The PDK used here is ASAP7 with modified .lib files: the timing, capacitance and power values were changed, while the .lef, .gds and wire RC files are unchanged. All results below are for the modified .lib, and differ from what the original PDK gives.

### src/rtl/entry_input_capture.sv
// entry_input_capture: synchronises and debounces the raw NEXT push-button
// and, on every accepted press, snapshots the Din/MS/level switches into a
// single entry that is offered to the control FSM over a valid/ack handshake.
module entry_input_capture #(
  parameter int DB_CYCLES = 250000,
  parameter int DW        = 4
) (
  input  logic          clk,
  input  logic          clear_n,
  input  logic          key_n_raw,
  input  logic [DW-1:0] din_raw,
  input  logic [2:0]    ms_raw,
  input  logic          level_raw,
  output logic          entry_valid,
  input  logic          entry_ack,
  output logic [DW-1:0] din_out,
  output logic [2:0]    ms_out,
  output logic          level_out,
  output logic          overrun,
  output logic [7:0]    press_cnt
);

  localparam logic [1:0]  ST_IDLE     = 2'd0;
  localparam logic [1:0]  ST_PRESS_WT = 2'd1;
  localparam logic [1:0]  ST_HELD     = 2'd2;
  localparam logic [1:0]  ST_REL_WT   = 2'd3;
  localparam logic [19:0] CNT_LAST    = 20'(DB_CYCLES - 1);

  logic          key_meta_q, key_s_q;
  logic [DW-1:0] din_meta_q, din_s_q;
  logic [2:0]    ms_meta_q, ms_s_q;
  logic          lvl_meta_q, lvl_s_q;

  logic [1:0]    state_q, state_d;
  logic [19:0]   cnt_q, cnt_d;
  logic          capture;
  logic          pressed;

  logic          entry_valid_q, entry_valid_d;
  logic [DW-1:0] din_out_q, din_out_d;
  logic [2:0]    ms_out_q, ms_out_d;
  logic          level_out_q, level_out_d;
  logic          overrun_q, overrun_d;
  logic [7:0]    press_cnt_q, press_cnt_d;

  assign pressed = ~key_s_q;

  // Two-flop synchronisers; the key idles high so reset loads it released.
  always_ff @(posedge clk or negedge clear_n) begin
    if (!clear_n) begin
      key_meta_q <= 1'b1;
      key_s_q    <= 1'b1;
      din_meta_q <= '0;
      din_s_q    <= '0;
      ms_meta_q  <= '0;
      ms_s_q     <= '0;
      lvl_meta_q <= 1'b0;
      lvl_s_q    <= 1'b0;
    end else begin
      key_meta_q <= key_n_raw;
      key_s_q    <= key_meta_q;
      din_meta_q <= din_raw;
      din_s_q    <= din_meta_q;
      ms_meta_q  <= ms_raw;
      ms_s_q     <= ms_meta_q;
      lvl_meta_q <= level_raw;
      lvl_s_q    <= lvl_meta_q;
    end
  end

  // Debounce FSM: a level must persist for DB_CYCLES counted clocks before it
  // is accepted; acceptance of a press is the capture event.
  always_comb begin
    state_d = state_q;
    cnt_d   = cnt_q;
    capture = 1'b0;
    case (state_q)
      ST_IDLE: begin
        if (pressed) begin
          state_d = ST_PRESS_WT;
          cnt_d   = '0;
        end
      end
      ST_PRESS_WT: begin
        if (!pressed) begin
          state_d = ST_IDLE;
        end else if (cnt_q == CNT_LAST) begin
          state_d = ST_HELD;
          capture = 1'b1;
        end else begin
          cnt_d = cnt_q + 20'd1;
        end
      end
      ST_HELD: begin
        if (!pressed) begin
          state_d = ST_REL_WT;
          cnt_d   = '0;
        end
      end
      ST_REL_WT: begin
        if (pressed) begin
          state_d = ST_HELD;
        end else if (cnt_q == CNT_LAST) begin
          state_d = ST_IDLE;
        end else begin
          cnt_d = cnt_q + 20'd1;
        end
      end
      default: begin
        state_d = ST_IDLE;
        cnt_d   = '0;
      end
    endcase
  end

  // Entry handshake: a capture loads new data only if the slot is free or is
  // being acked on the same edge; otherwise the press is flagged as overrun.
  always_comb begin
    entry_valid_d = entry_valid_q;
    din_out_d     = din_out_q;
    ms_out_d      = ms_out_q;
    level_out_d   = level_out_q;
    overrun_d     = overrun_q;
    press_cnt_d   = press_cnt_q;
    if (capture) begin
      press_cnt_d = press_cnt_q + 8'd1;
      if (!entry_valid_q || entry_ack) begin
        entry_valid_d = 1'b1;
        din_out_d     = din_s_q;
        ms_out_d      = ms_s_q;
        level_out_d   = lvl_s_q;
      end else begin
        overrun_d = 1'b1;
      end
    end else if (entry_valid_q && entry_ack) begin
      entry_valid_d = 1'b0;
    end
  end

  // State, counter and output registers.
  always_ff @(posedge clk or negedge clear_n) begin
    if (!clear_n) begin
      state_q       <= ST_IDLE;
      cnt_q         <= '0;
      entry_valid_q <= 1'b0;
      din_out_q     <= '0;
      ms_out_q      <= '0;
      level_out_q   <= 1'b0;
      overrun_q     <= 1'b0;
      press_cnt_q   <= '0;
    end else begin
      state_q       <= state_d;
      cnt_q         <= cnt_d;
      entry_valid_q <= entry_valid_d;
      din_out_q     <= din_out_d;
      ms_out_q      <= ms_out_d;
      level_out_q   <= level_out_d;
      overrun_q     <= overrun_d;
      press_cnt_q   <= press_cnt_d;
    end
  end

  assign entry_valid = entry_valid_q;
  assign din_out     = din_out_q;
  assign ms_out      = ms_out_q;
  assign level_out   = level_out_q;
  assign overrun     = overrun_q;
  assign press_cnt   = press_cnt_q;

endmodule

### config.mk
export PLATFORM = asap7
export DESIGN_NAME = entry_input_capture
export DESIGN_NICKNAME = d
export VERILOG_FILES = /design/src/rtl/entry_input_capture.sv
export SDC_FILE = /design/constraint.sdc
export NUM_CORES = 1
export LEC_CHECK = 0
export BUFFER_PORTS_ARGS = -buffer_cell BUFx2_ASAP7_75t_R
export CAP_MARGIN = 10
export CORE_MARGIN = 1.2
export CORE_UTILIZATION = 50
export CORNER = TC
export CTS_CLUSTER_DIAMETER = 30
export DETAILED_ROUTE_END_ITERATION = 12
export PLACE_DENSITY = 0.81
export SLEW_MARGIN = 25
export SYNTH_ARGS = -nofsm -noshare
export SYNTH_HDL_FRONTEND = slang
export SYNTH_SLANG_ARGS = --single-unit
export TC_NLDM_LIB_FILES = /design/modified/asap7sc7p5t_AO_RVT_TT_nldm_211120.lib /design/modified/asap7sc7p5t_INVBUF_RVT_TT_nldm_220122.lib /design/modified/asap7sc7p5t_OA_RVT_TT_nldm_211120.lib /design/modified/asap7sc7p5t_SIMPLE_RVT_TT_nldm_211120.lib /design/modified/asap7sc7p5t_SEQ_RVT_TT_nldm_220123.lib
### constraint.sdc
# times in ps, capacitances in fF
create_clock -name clk -period 560 [get_ports clk]
set_input_delay 56 -clock clk [delete_from_list [all_inputs] [get_ports clk]]
set_output_delay 56 -clock clk [all_outputs]
set_load 2 [all_outputs]
### asap7_excerpts/config.mk
# From asap7/config.mk (excerpt)
# The design's config.mk overrides what is set with ?=.
export DONT_USE_CELLS          = *x1p*_ASAP7* *xp*_ASAP7*
export DONT_USE_CELLS          += SDF* ICG*
export PLACE_DENSITY ?= 0.60
export MIN_ROUTING_LAYER       ?= M2
export MIN_CLK_ROUTING_LAYER   ?= M4
export MAX_ROUTING_LAYER       ?= M7
### asap7_excerpts/tech.lef
# From asap7/lef/asap7_tech_1x_201209.lef (excerpt)
LAYER M2
  TYPE ROUTING ;
  DIRECTION HORIZONTAL ;
  WIDTH 0.018 ;
  PITCH 0.045 0.036 ;
END M2
LAYER M3
  TYPE ROUTING ;
  DIRECTION VERTICAL ;
  PITCH 0.036 ;
  WIDTH 0.018 ;
END M3
LAYER M4
  TYPE ROUTING ;
  DIRECTION HORIZONTAL ;
  PITCH 0.048 ;
  WIDTH 0.024 ;
END M4
LAYER M5
  TYPE ROUTING ;
  DIRECTION VERTICAL ;
  PITCH 0.048 ;
  WIDTH 0.024 ;
END M5
LAYER M6
  TYPE ROUTING ;
  DIRECTION HORIZONTAL ;
  PITCH 0.064 ;
  WIDTH 0.032 ;
END M6
LAYER M7
  TYPE ROUTING ;
  DIRECTION VERTICAL ;
  PITCH 0.064 ;
  WIDTH 0.032 ;
  TYPE ROUTING ;
  DIRECTION VERTICAL ;
END M7
# From asap7/lef/asap7sc7p5t_28_R_1x_220121a.lef (excerpt)
SITE asap7sc7p5t
  CLASS CORE ;
  SIZE 0.054 BY 0.270 ;
END asap7sc7p5t
### asap7_excerpts/setRC.tcl
# From asap7/setRC.tcl (excerpt)
# Resistance in kohm and capacitance in fF, per um of wire. Final timing uses extracted values instead.
set_layer_rc -layer M2 -resistance 4.62311E-02 -capacitance 1.84542E-01
set_layer_rc -layer M3 -resistance 3.63251E-02 -capacitance 1.53955E-01
set_layer_rc -layer M4 -resistance 2.03083E-02 -capacitance 1.89434E-01
set_layer_rc -layer M5 -resistance 1.93005E-02 -capacitance 1.71593E-01
set_layer_rc -layer M6 -resistance 1.18619E-02 -capacitance 1.76146E-01
set_layer_rc -layer M7 -resistance 1.25311E-02 -capacitance 1.47030E-01
set_wire_rc -signal -resistance 3.23151E-02 -capacitance 1.73323E-01
set_wire_rc -clock -resistance 5.13971E-02 -capacitance 1.44549E-01
### asap7_excerpts/modified/cells.lib
/* modified .lib: these are not the original PDK's values */
/* An excerpt, not the whole library; the values are the modified ones that the flow read. Cells:
   for some kinds of gate, the type with the most total area after synthesis. Some cells of the
   worst setup path after synthesis are included. Some of that path's arcs have their delay table,
   with only the index points near the path's slews and loads. Of an arc's conditions, only those
   that set its delay on the path are kept. The other tables are samples, cut to their first index
   points. All files have the units and conditions of the first. Other cells, attributes and tables
   are omitted. */
/* /design/modified/asap7sc7p5t_AO_RVT_TT_nldm_211120.lib (modified) */
library (asap7sc7p5t_AO_RVT_TT_nldm_211120) {
  delay_model : table_lookup;
  capacitive_load_unit (1,ff);
  leakage_power_unit : "1pW";
  time_unit : "1ps";
  voltage_unit : "1V";
  nom_voltage : 0.7;
  lu_table_template (delay_template_7x7_x1) {
    variable_1 : input_net_transition;
    variable_2 : total_output_net_capacitance;
  }
  cell (AO21x1_ASAP7_75t_R) {
    area : 0.08748;
    leakage_power () {
      value : 173.506;
    }
    pin (Y) {
      direction : output;
      function : "(A1 * A2) + (B)";
      timing () {
        related_pin : "A1";
        timing_sense : positive_unate;
        timing_type : combinational;
        cell_rise (delay_template_7x7_x1) {
          index_1 ("5, 10, 20");
          index_2 ("0.72, 1.44, 2.88");
          values ( \
            "26.9256, 32.2104, 41.8134", \
            "28.7147, 33.997, 43.5912", \
            "32.0011, 37.289, 46.9027" \
          );
        }
      }
    }
    pin (A1) {
      direction : input;
      capacitance : 0.478181;
    }
    pin (A2) {
      direction : input;
      capacitance : 0.490217;
    }
    pin (B) {
      direction : input;
      capacitance : 0.490834;
    }
  }
}
/* /design/modified/asap7sc7p5t_INVBUF_RVT_TT_nldm_220122.lib (modified) */
library (asap7sc7p5t_INVBUF_RVT_TT_nldm_211120) {
  lu_table_template (delay_template_7x7_x1) {
    variable_1 : input_net_transition;
    variable_2 : total_output_net_capacitance;
  }
  power_lut_template (power_template_7x7_x1) {
    variable_1 : input_transition_time;
    variable_2 : total_output_net_capacitance;
  }
  cell (BUFx2_ASAP7_75t_R) {
    area : 0.0729;
    leakage_power () {
      value : 111.869;
    }
    pin (Y) {
      direction : output;
      function : "A";
    }
    pin (A) {
      direction : input;
      capacitance : 0.480851;
    }
  }
  cell (BUFx3_ASAP7_75t_R) {
    area : 0.08748;
    pin (Y) {
      direction : output;
      function : "A";
      timing () {
        related_pin : "A";
        timing_sense : positive_unate;
        timing_type : combinational;
        cell_fall (delay_template_7x7_x1) {
          index_1 ("20, 40");
          index_2 ("2.88, 5.76, 11.52");
          values ( \
            "43.8679, 50.6308, 62.4017", \
            "55.3093, 62.2964, 74.4187" \
          );
        }
      }
    }
    pin (A) {
      direction : input;
      capacitance : 0.566631;
    }
  }
  cell (BUFx6f_ASAP7_75t_R) {
    area : 0.1458;
    pin (Y) {
      direction : output;
      function : "A";
      timing () {
        related_pin : "A";
        timing_sense : positive_unate;
        timing_type : combinational;
        cell_fall (delay_template_7x7_x1) {
          index_1 ("10, 20, 40");
          index_2 ("5.76, 11.52, 23.04");
          values ( \
            "36.0845, 42.9035, 55.0694", \
            "42.4968, 49.3165, 61.4535", \
            "53.5802, 60.6368, 72.8733" \
          );
        }
      }
    }
    pin (A) {
      direction : input;
      capacitance : 1.08258;
    }
  }
  cell (INVx1_ASAP7_75t_R) {
    area : 0.04374;
    leakage_power () {
      value : 80.3193;
    }
    pin (Y) {
      direction : output;
      function : "!A";
      timing () {
        related_pin : "A";
        timing_sense : negative_unate;
        timing_type : combinational;
        cell_rise (delay_template_7x7_x1) {
          index_1 ("5, 10");
          index_2 ("0.72, 1.44");
          values ( \
            "8.21951, 11.7111", \
            "10.3522, 13.8229" \
          );
        }
      }
      internal_power () {
        related_pin : "A";
        rise_power (power_template_7x7_x1) {
          index_1 ("5, 10, 20");
          index_2 ("0.72, 1.44");
          values ( \
            "0.11185, 0.114776", \
            "0.106938, 0.109699", \
            "0.105216, 0.106961" \
          );
        }
      }
    }
    pin (A) {
      direction : input;
      capacitance : 0.576533;
    }
  }
}
/* /design/modified/asap7sc7p5t_OA_RVT_TT_nldm_211120.lib (modified) */
library (asap7sc7p5t_OA_RVT_TT_nldm_211120) {
  lu_table_template (delay_template_7x7_x1) {
    variable_1 : input_net_transition;
    variable_2 : total_output_net_capacitance;
  }
  cell (OAI21x1_ASAP7_75t_R) {
    area : 0.11664;
    leakage_power () {
      value : 165.3;
    }
    pin (Y) {
      direction : output;
      function : "(!A1 * !A2) + (!B)";
      timing () {
        related_pin : "B";
        timing_sense : negative_unate;
        timing_type : combinational;
        when : "(!A1 * A2)";
        cell_rise (delay_template_7x7_x1) {
          index_1 ("20, 40");
          index_2 ("0.72, 1.44, 2.88");
          values ( \
            "11.8713, 14.4863, 18.7482", \
            "15.7916, 19.5171, 25.3871" \
          );
        }
      }
    }
    pin (A1) {
      direction : input;
      capacitance : 0.901044;
    }
    pin (A2) {
      direction : input;
      capacitance : 0.771523;
    }
    pin (B) {
      direction : input;
      capacitance : 1.01306;
    }
  }
}
/* /design/modified/asap7sc7p5t_SIMPLE_RVT_TT_nldm_211120.lib (modified) */
library (asap7sc7p5t_SIMPLE_RVT_TT_nldm_211120) {
  lu_table_template (delay_template_7x7_x1) {
    variable_1 : input_net_transition;
    variable_2 : total_output_net_capacitance;
  }
  power_lut_template (power_template_7x7_x1) {
    variable_1 : input_transition_time;
    variable_2 : total_output_net_capacitance;
  }
  cell (AND2x2_ASAP7_75t_R) {
    area : 0.08748;
    leakage_power () {
      value : 161.769;
    }
    pin (Y) {
      direction : output;
      function : "(A * B)";
      timing () {
        related_pin : "A";
        timing_sense : positive_unate;
        timing_type : combinational;
        cell_rise (delay_template_7x7_x1) {
          index_1 ("5, 10");
          index_2 ("1.44, 2.88");
          values ( \
            "22.5648, 26.7258", \
            "23.9714, 28.1198" \
          );
        }
      }
    }
    pin (A) {
      direction : input;
      capacitance : 0.512326;
    }
    pin (B) {
      direction : input;
      capacitance : 0.557901;
    }
  }
  cell (NAND2x1_ASAP7_75t_R) {
    area : 0.08748;
    leakage_power () {
      value : 102.184;
    }
    pin (Y) {
      direction : output;
      function : "(!A) + (!B)";
      timing () {
        related_pin : "A";
        timing_sense : negative_unate;
        timing_type : combinational;
        cell_rise (delay_template_7x7_x1) {
          index_1 ("5, 10, 20");
          index_2 ("0.72, 1.44, 2.88");
          values ( \
            "13.9053, 17.8773, 25.6246", \
            "16.2039, 20.3064, 28.0277", \
            "21.1059, 25.131, 32.9481" \
          );
        }
      }
    }
    pin (A) {
      direction : input;
      capacitance : 1.0793;
    }
    pin (B) {
      direction : input;
      capacitance : 1.07946;
    }
  }
  cell (NOR2x1_ASAP7_75t_R) {
    area : 0.08748;
    leakage_power () {
      value : 108.323;
    }
    pin (Y) {
      direction : output;
      function : "(!A * !B)";
      timing () {
        related_pin : "A";
        timing_sense : negative_unate;
        timing_type : combinational;
        cell_rise (delay_template_7x7_x1) {
          index_1 ("5, 10");
          index_2 ("0.72, 1.44, 2.88");
          values ( \
            "10.9205, 14.2217, 20.7252", \
            "12.6897, 16.017, 22.5543" \
          );
        }
      }
    }
    pin (A) {
      direction : input;
      capacitance : 0.761034;
    }
    pin (B) {
      direction : input;
      capacitance : 0.773057;
    }
  }
  cell (OR3x1_ASAP7_75t_R) {
    area : 0.08748;
    pin (Y) {
      direction : output;
      function : "(A) + (B) + (C)";
      timing () {
        related_pin : "C";
        timing_sense : positive_unate;
        timing_type : combinational;
        cell_fall (delay_template_7x7_x1) {
          index_1 ("10, 20, 40");
          index_2 ("0.72, 1.44, 2.88");
          values ( \
            "57.2758, 64.3615, 76.0834", \
            "61.3901, 68.466, 80.1394", \
            "68.6553, 75.8009, 87.5551" \
          );
        }
      }
    }
    pin (A) {
      direction : input;
      capacitance : 0.591509;
    }
    pin (B) {
      direction : input;
      capacitance : 0.553062;
    }
    pin (C) {
      direction : input;
      capacitance : 0.553348;
    }
  }
  cell (OR4x1_ASAP7_75t_R) {
    area : 0.10206;
    leakage_power () {
      value : 76.3911;
    }
    pin (Y) {
      direction : output;
      function : "(A) + (B) + (C) + (D)";
      timing () {
        related_pin : "C";
        timing_sense : positive_unate;
        timing_type : combinational;
        cell_fall (delay_template_7x7_x1) {
          index_1 ("20, 40, 80, 160");
          index_2 ("0.72, 1.44, 2.88, 5.76");
          values ( \
            "76.9161, 84.9653, 97.9454, 119.704", \
            "84.5169, 92.5404, 105.499, 127.215", \
            "96.3423, 104.724, 118.189, 140.419", \
            "113.864, 122.636, 136.701, 159.504" \
          );
        }
      }
      internal_power () {
        related_pin : "D";
        rise_power (power_template_7x7_x1) {
          index_1 ("5, 10, 20");
          index_2 ("0.72, 1.44");
          values ( \
            "0.151988, 0.158242", \
            "0.14713, 0.153085", \
            "0.140857, 0.145185" \
          );
        }
      }
    }
    pin (A) {
      direction : input;
      capacitance : 0.596175;
    }
    pin (B) {
      direction : input;
      capacitance : 0.551855;
    }
    pin (C) {
      direction : input;
      capacitance : 0.547777;
    }
    pin (D) {
      direction : input;
      capacitance : 0.567232;
    }
  }
  cell (TIEHIx1_ASAP7_75t_R) {
    area : 0.04374;
    leakage_power () {
      value : 0.876833;
    }
    pin (H) {
      direction : output;
      function : "1";
    }
  }
  cell (XNOR2x2_ASAP7_75t_R) {
    area : 0.16038;
    leakage_power () {
      value : 257.825;
    }
    pin (Y) {
      direction : output;
      function : "(A * B) + (!A * !B)";
      timing () {
        related_pin : "A";
        timing_sense : positive_unate;
        timing_type : combinational;
        when : "B";
        cell_rise (delay_template_7x7_x1) {
          index_1 ("5, 10");
          index_2 ("1.44, 2.88, 5.76");
          values ( \
            "23.4613, 27.4207, 34.2203", \
            "24.6983, 28.6572, 35.4582" \
          );
        }
      }
    }
    pin (A) {
      direction : input;
      capacitance : 0.87539;
    }
    pin (B) {
      direction : input;
      capacitance : 0.846313;
    }
  }
}
/* /design/modified/asap7sc7p5t_SEQ_RVT_TT_nldm_220123.lib (modified) */
library (asap7sc7p5t_SEQ_RVT_TT_nldm_220123) {
  lu_table_template (delay_template_7x7) {
    variable_1 : input_net_transition;
    variable_2 : total_output_net_capacitance;
  }
  power_lut_template (passive_power_template_7x1) {
    variable_1 : input_transition_time;
  }
  cell (DFFASRHQNx1_ASAP7_75t_R) {
    area : 0.37908;
    leakage_power () {
      value : 323.182;
    }
    pin (QN) {
      direction : output;
      function : "IQN";
      timing () {
        related_pin : "CLK";
        timing_sense : non_unate;
        timing_type : rising_edge;
        cell_fall (delay_template_7x7) {
          index_1 ("5, 10");
          index_2 ("0.72, 1.44");
          values ( \
            "68.5344, 76.1542", \
            "70.7764, 78.4138" \
          );
        }
      }
    }
    pin (CLK) {
      direction : input;
      capacitance : 0.495302;
      internal_power () {
        when : "(!D * !RESETN * !SETN * !QN)";
        rise_power (passive_power_template_7x1) {
          index_1 ("5, 10, 20");
          values ( \
            "0.325757, 0.322212, 0.316258" \
          );
        }
      }
    }
    pin (D) {
      direction : input;
      capacitance : 0.600997;
    }
    pin (RESETN) {
      direction : input;
      capacitance : 0.791575;
    }
    pin (SETN) {
      direction : input;
      capacitance : 1.15501;
    }
    ff (IQN,IQNN) {
      clear : "!SETN";
      clocked_on : "CLK";
      next_state : "!D";
      preset : "!RESETN";
    }
  }
}
(results with the modified .lib)
# Use of the excerpt's cells after synthesis
# synth_cell_usage
cell,n,area_um2
DFFASRHQNx1,58,21.987
INVx1,40,1.750
OR4x1,17,1.735
OAI21x1,13,1.516
AO21x1,15,1.312
XNOR2x2,8,1.283
NAND2x1,13,1.137
NOR2x1,10,0.875
OR3x1,10,0.875
AND2x2,9,0.787
BUFx2,7,0.510
BUFx6f,2,0.292
BUFx3,2,0.175
TIEHIx1,1,0.044
types not in the excerpt (17),51,6.196
total,256,40.474

# Slew, load and delay along the worst setup path after synthesis
# Ideal clock, no wire load.
# synth_launch
path_type,register to register
launch_clk_at_ps,0.0
# synth_path_arcs
cell,pins,edge_in_out,input_transition_ps,fanout,output_load_fF,arc_delay_ps
DFFASRHQNx1,CLK -> QN,rise -> fall,0.0,1,1.08,70.1
BUFx6f,A -> Y,fall -> fall,32.1,9,6.09,49.6
OR4x1,C -> Y,fall -> fall,22.3,6,3.94,106.8
OR4x1,C -> Y,fall -> fall,71.0,1,0.57,91.9
BUFx3,A -> Y,fall -> fall,27.4,10,6.10,55.6
OR4x1,C -> Y,fall -> fall,33.6,2,1.38,89.4
OR3x1,C -> Y,fall -> fall,38.4,1,1.01,71.0
OAI21x1,B -> Y,fall -> rise,28.3,1,0.60,13.0
# synth_path_end
t_arrival_ps,547.5
required_time_ps,525.2
slack_ps,-22.3

(results with the modified .lib)
==> results.yml <==
run:
  cap_violations: 0
placement:
  dp_cells: 415
  hpwl_um: 510.6
  gp_congestion: 0.5428
  placed_area_um2: 48.03
  portBuffers: 29
synth:
  synth_top_cell_area_share_pct: 54.32
  ys_ff_latch: 58
  syn-cell-area_um2: 40.47
  synth_comb_area_leader: "simple AND/OR/NAND/NOR gates"
  async_flop_share_pct: 100.0
  syn-instance-count: 256
  synth_compound_area_share_pct: 16.43
  ys_types: 31
  synth_area_leaders: "DFFASRHQNx1, INVx1, OR4x1"
  synth_fa_ha_area_share_pct: 0
  synth_xor_xnor_area_share_pct: 3.999
  yosys.area.top_type: "DFFASRHQNx1"
  avgSynthCellArea_um2: 0.1581
  yosys.area_share.simple_pct: 18.41
  ys_seq_area_share_pct: 54.32
  synth_warnings: 1
  ys.flop_type: "DFFASRHQNx1"
floorplanning:
  fp.dieH_um: 11.40
  die_w_um: 11.40
  start_util_pct: 52.58
  coreArea_um2: 76.98
  num_io_pins: 30
  placementRows: 32
  die_area_um2: 129.9
detailed_routing:
  vias_per_cell: 6.149
  dr_total_vias: 2847
  post-route-drc-count: 0
  final_antenna_net_count: 0
  finalWirelength_um: 723
  drt_iter0_drc: 91
  wl_per_cell_um: 1.562
  drt_pass1_iterations: 2
sta:
  setup_viol_count_final: 0
  timing.fmax_mhz: 1829
  finalHoldViolCount: 0
  maxSlewViolCount: 0
  timing.hold.ws_ps: 11.78
  post-route-period-util_pct: 97.62
  slew_headroom_pct: 58.48
  tightest_slew_ps: 132.9
  post-route-min-period_ps: 546.7
  clock_skew_ps: 12.55
  tns_ps: 0
  rsz0062_at_grt: "no"
critical_path:
  worst-path-max-fanout: 6
  cp.arrival_ps: 649
  startpoint_type: "flop"
  critPathKind: "reg -> reg"
  cp.required_ps: 662
  endpoint_kind: "flop"
power_and_ir_drop:
  ir_drop_v: 0.001629
  p_int_mw: 0.1743
  p_seq_share_pct: 45.2
  p_clk_share_pct: 39.5
  switchingPower_mw: 0.07955
  leakage_nw: 41.81
  swShare_pct: 31.33
  finalPower_mw: 0.2539
  power.density_nw_per_um2: 4825
  pwr-share-comb_pct: 15.3
grt:
  m4_usage_pct: 2.571
  grtUsagem3_pct: 15.74
  grt_max_degree: 19
  grt_pass1_vias: 2736
  grt_use_m2_pct: 14.96
  grt-busiest-layer: "M3"
  gr-total-overflow: 0
  grtUsageTotal_pct: 7.370
  grt_pass1_wl_um: 1203
cts:
  clk_latency_ps: 126
  cts_tree: "built"
  cts_root_buf: "BUFx2"
  cts_max_level: 3
  cts_sinks: 58
  clkTransAtPathRegs_ps: 70
  clk_path_buf_depth: 2
  numCtsBuffers: 9
cells_and_area:
  layoutNonFillerInstCount: 463
  drive_gt1_share_pct: 34.84
  layout.nets: 406
  diodes: 0
  area_delta_synth_final_pct: 30.04
  seq_area_um2: 21.99
  nFillCells: 376
  multiInputGateArea_um2: 15.72
  stdcell_area_um2: 52.63
min_path:
  holdCritPathClass: "in -> reg"
status:
  outcome: "finished, final reports clean"
registers in the layout, summed over array words and instances (netlist names), 2 cells and up:
register and flops:
ms_s_q 3, ms_out 3, ms_meta_q 3, cnt_q 20
press_cnt 8, state_q 2, din_s_q 4, din_meta_q 4
din_out 4
power groups by stage:
stage                     Sequential (mW)  Clock [mW]  Combinational, mW
after floorplan                     0.120           0             0.0236
after global placement              0.119           0             0.0316
after detailed placement            0.119           0             0.0331
after CTS                           0.115       0.100             0.0364
after global routing                0.115       0.106             0.0407
final                               0.115       0.100             0.0389
worst max-delay path, cell delays in order (launching register included):
cell and delay (ps):
DFFASRHQNx1 106, OR4x1 103, OR2x4 88, OR3x1 93
OR4x1 97, XNOR2x2 36
synthesized netlist by cell type (4+ instances only):
cell         number
AND2x2            9
OA21x2           14
XNOR2x2           8
BUFx2             7
OAI21x1          13
OR5x1             5
OR2x2             4
AOI21x1           9
AO21x1           15
OR4x1            17
DFFASRHQNx1      58
INVx1            40
NOR2x1           10
OR3x1            10
NAND2x1          13
final cells by class:
type	count	area share, %
well taps	64	3.546
tie cells	58	4.820
repair buffers	81	12.38
clock inverters	5	1.828
flip-flops and latches	58	41.77
inverters	40	3.324
multi-input cells	146	29.86
clock buffers	11	2.465
cells by family after synthesis:
| group | Yosys count |
|---|---|
| AND/OR/NAND/NOR | 77 |
| AO/OA/AOI/OAI | 59 |
| flip-flops | 58 |
| buffers and inverters | 51 |
| XOR/XNOR | 10 |
| other | 1 |
path summary, 6_finish.rpt:
kind,to,from,slack (ps),cells past startpoint
setup / recovery,press_cnt[2]$_DFFE_PN0P_,cnt_q[17]$_DFFE_PN0P_,13,5
hold / removal,overrun$_DFFE_PN0P_,entry_ack,12,4
setup reg to reg,press_cnt[2]$_DFFE_PN0P_,cnt_q[17]$_DFFE_PN0P_,13,5
hold reg to reg,din_s_q[2]$_DFF_PN0_,din_meta_q[2]$_DFF_PN0_,50,1
max in group asynchronous,press_cnt[3]$_DFFE_PN0P_,clear_n,424,5
min in group asynchronous,level_out$_DFFE_PN0P_,clear_n,17,4
per-layer routing:
layer	up-vias	wire, um
M1	1079	-
M2	1586	244
M3	156	386
M4	26	70
M5	0	22
M6	0	0
M7	-	0
stage by stage:
| step | utilization, % | setup WS, ps |
|---|---|---|
| 6_report | 68.37 | 13.31 |
| 5_1_grt | 68.37 | 0.3121 |
| 4_1_cts | 68.26 | 11.97 |
| 3_5_place_dp | 62.39 | 25.80 |
| 3_3_place_gp | 61.78 | 29.66 |
| 2_1_floorplan | - | -17.83 |
cells in the final DEF, fill, tap and decap left out:
master        netlist  layout
OR2x4               1       1
OAI21x1            13      13
AO32x1              2       2
OR3x2               1       1
BUFx16f             0       2
XNOR2x1             1       1
INVx1              40      40
OR4x2               1       1
AO31x2              2       2
OA21x2             14      14
NOR2x1             10      10
BUFx3               2      20
OR3x1              10      10
AOI211x1            2       2
OAI22x1             2       2
OR5x1               5       5
OR5x2               1       1
INVx5               0       2
BUFx2               7      68
AND2x2              9       9
NOR3x1              2       2
OR2x2               4       4
BUFx12              0       2
INVx6               0       1
XOR2x2              1       1
OR4x1              17      17
AND5x1              2       2
NAND2x1            13      13
DFFASRHQNx1        58      58
AOI21x1             9       9
XNOR2x2             8       8
TIEHIx1             1      58
AND3x1              1       1
AO21x1             15      15
CKINVDCx5p33        0       2
what timing repair did:
action	CTS	global route
setup endpoints to repair	0	3
hold buffers	31	0
hold endpoints to repair	24	0
gates resized for setup	0	0
setup buffers	0	1
(Power assumes the default switching activity.)
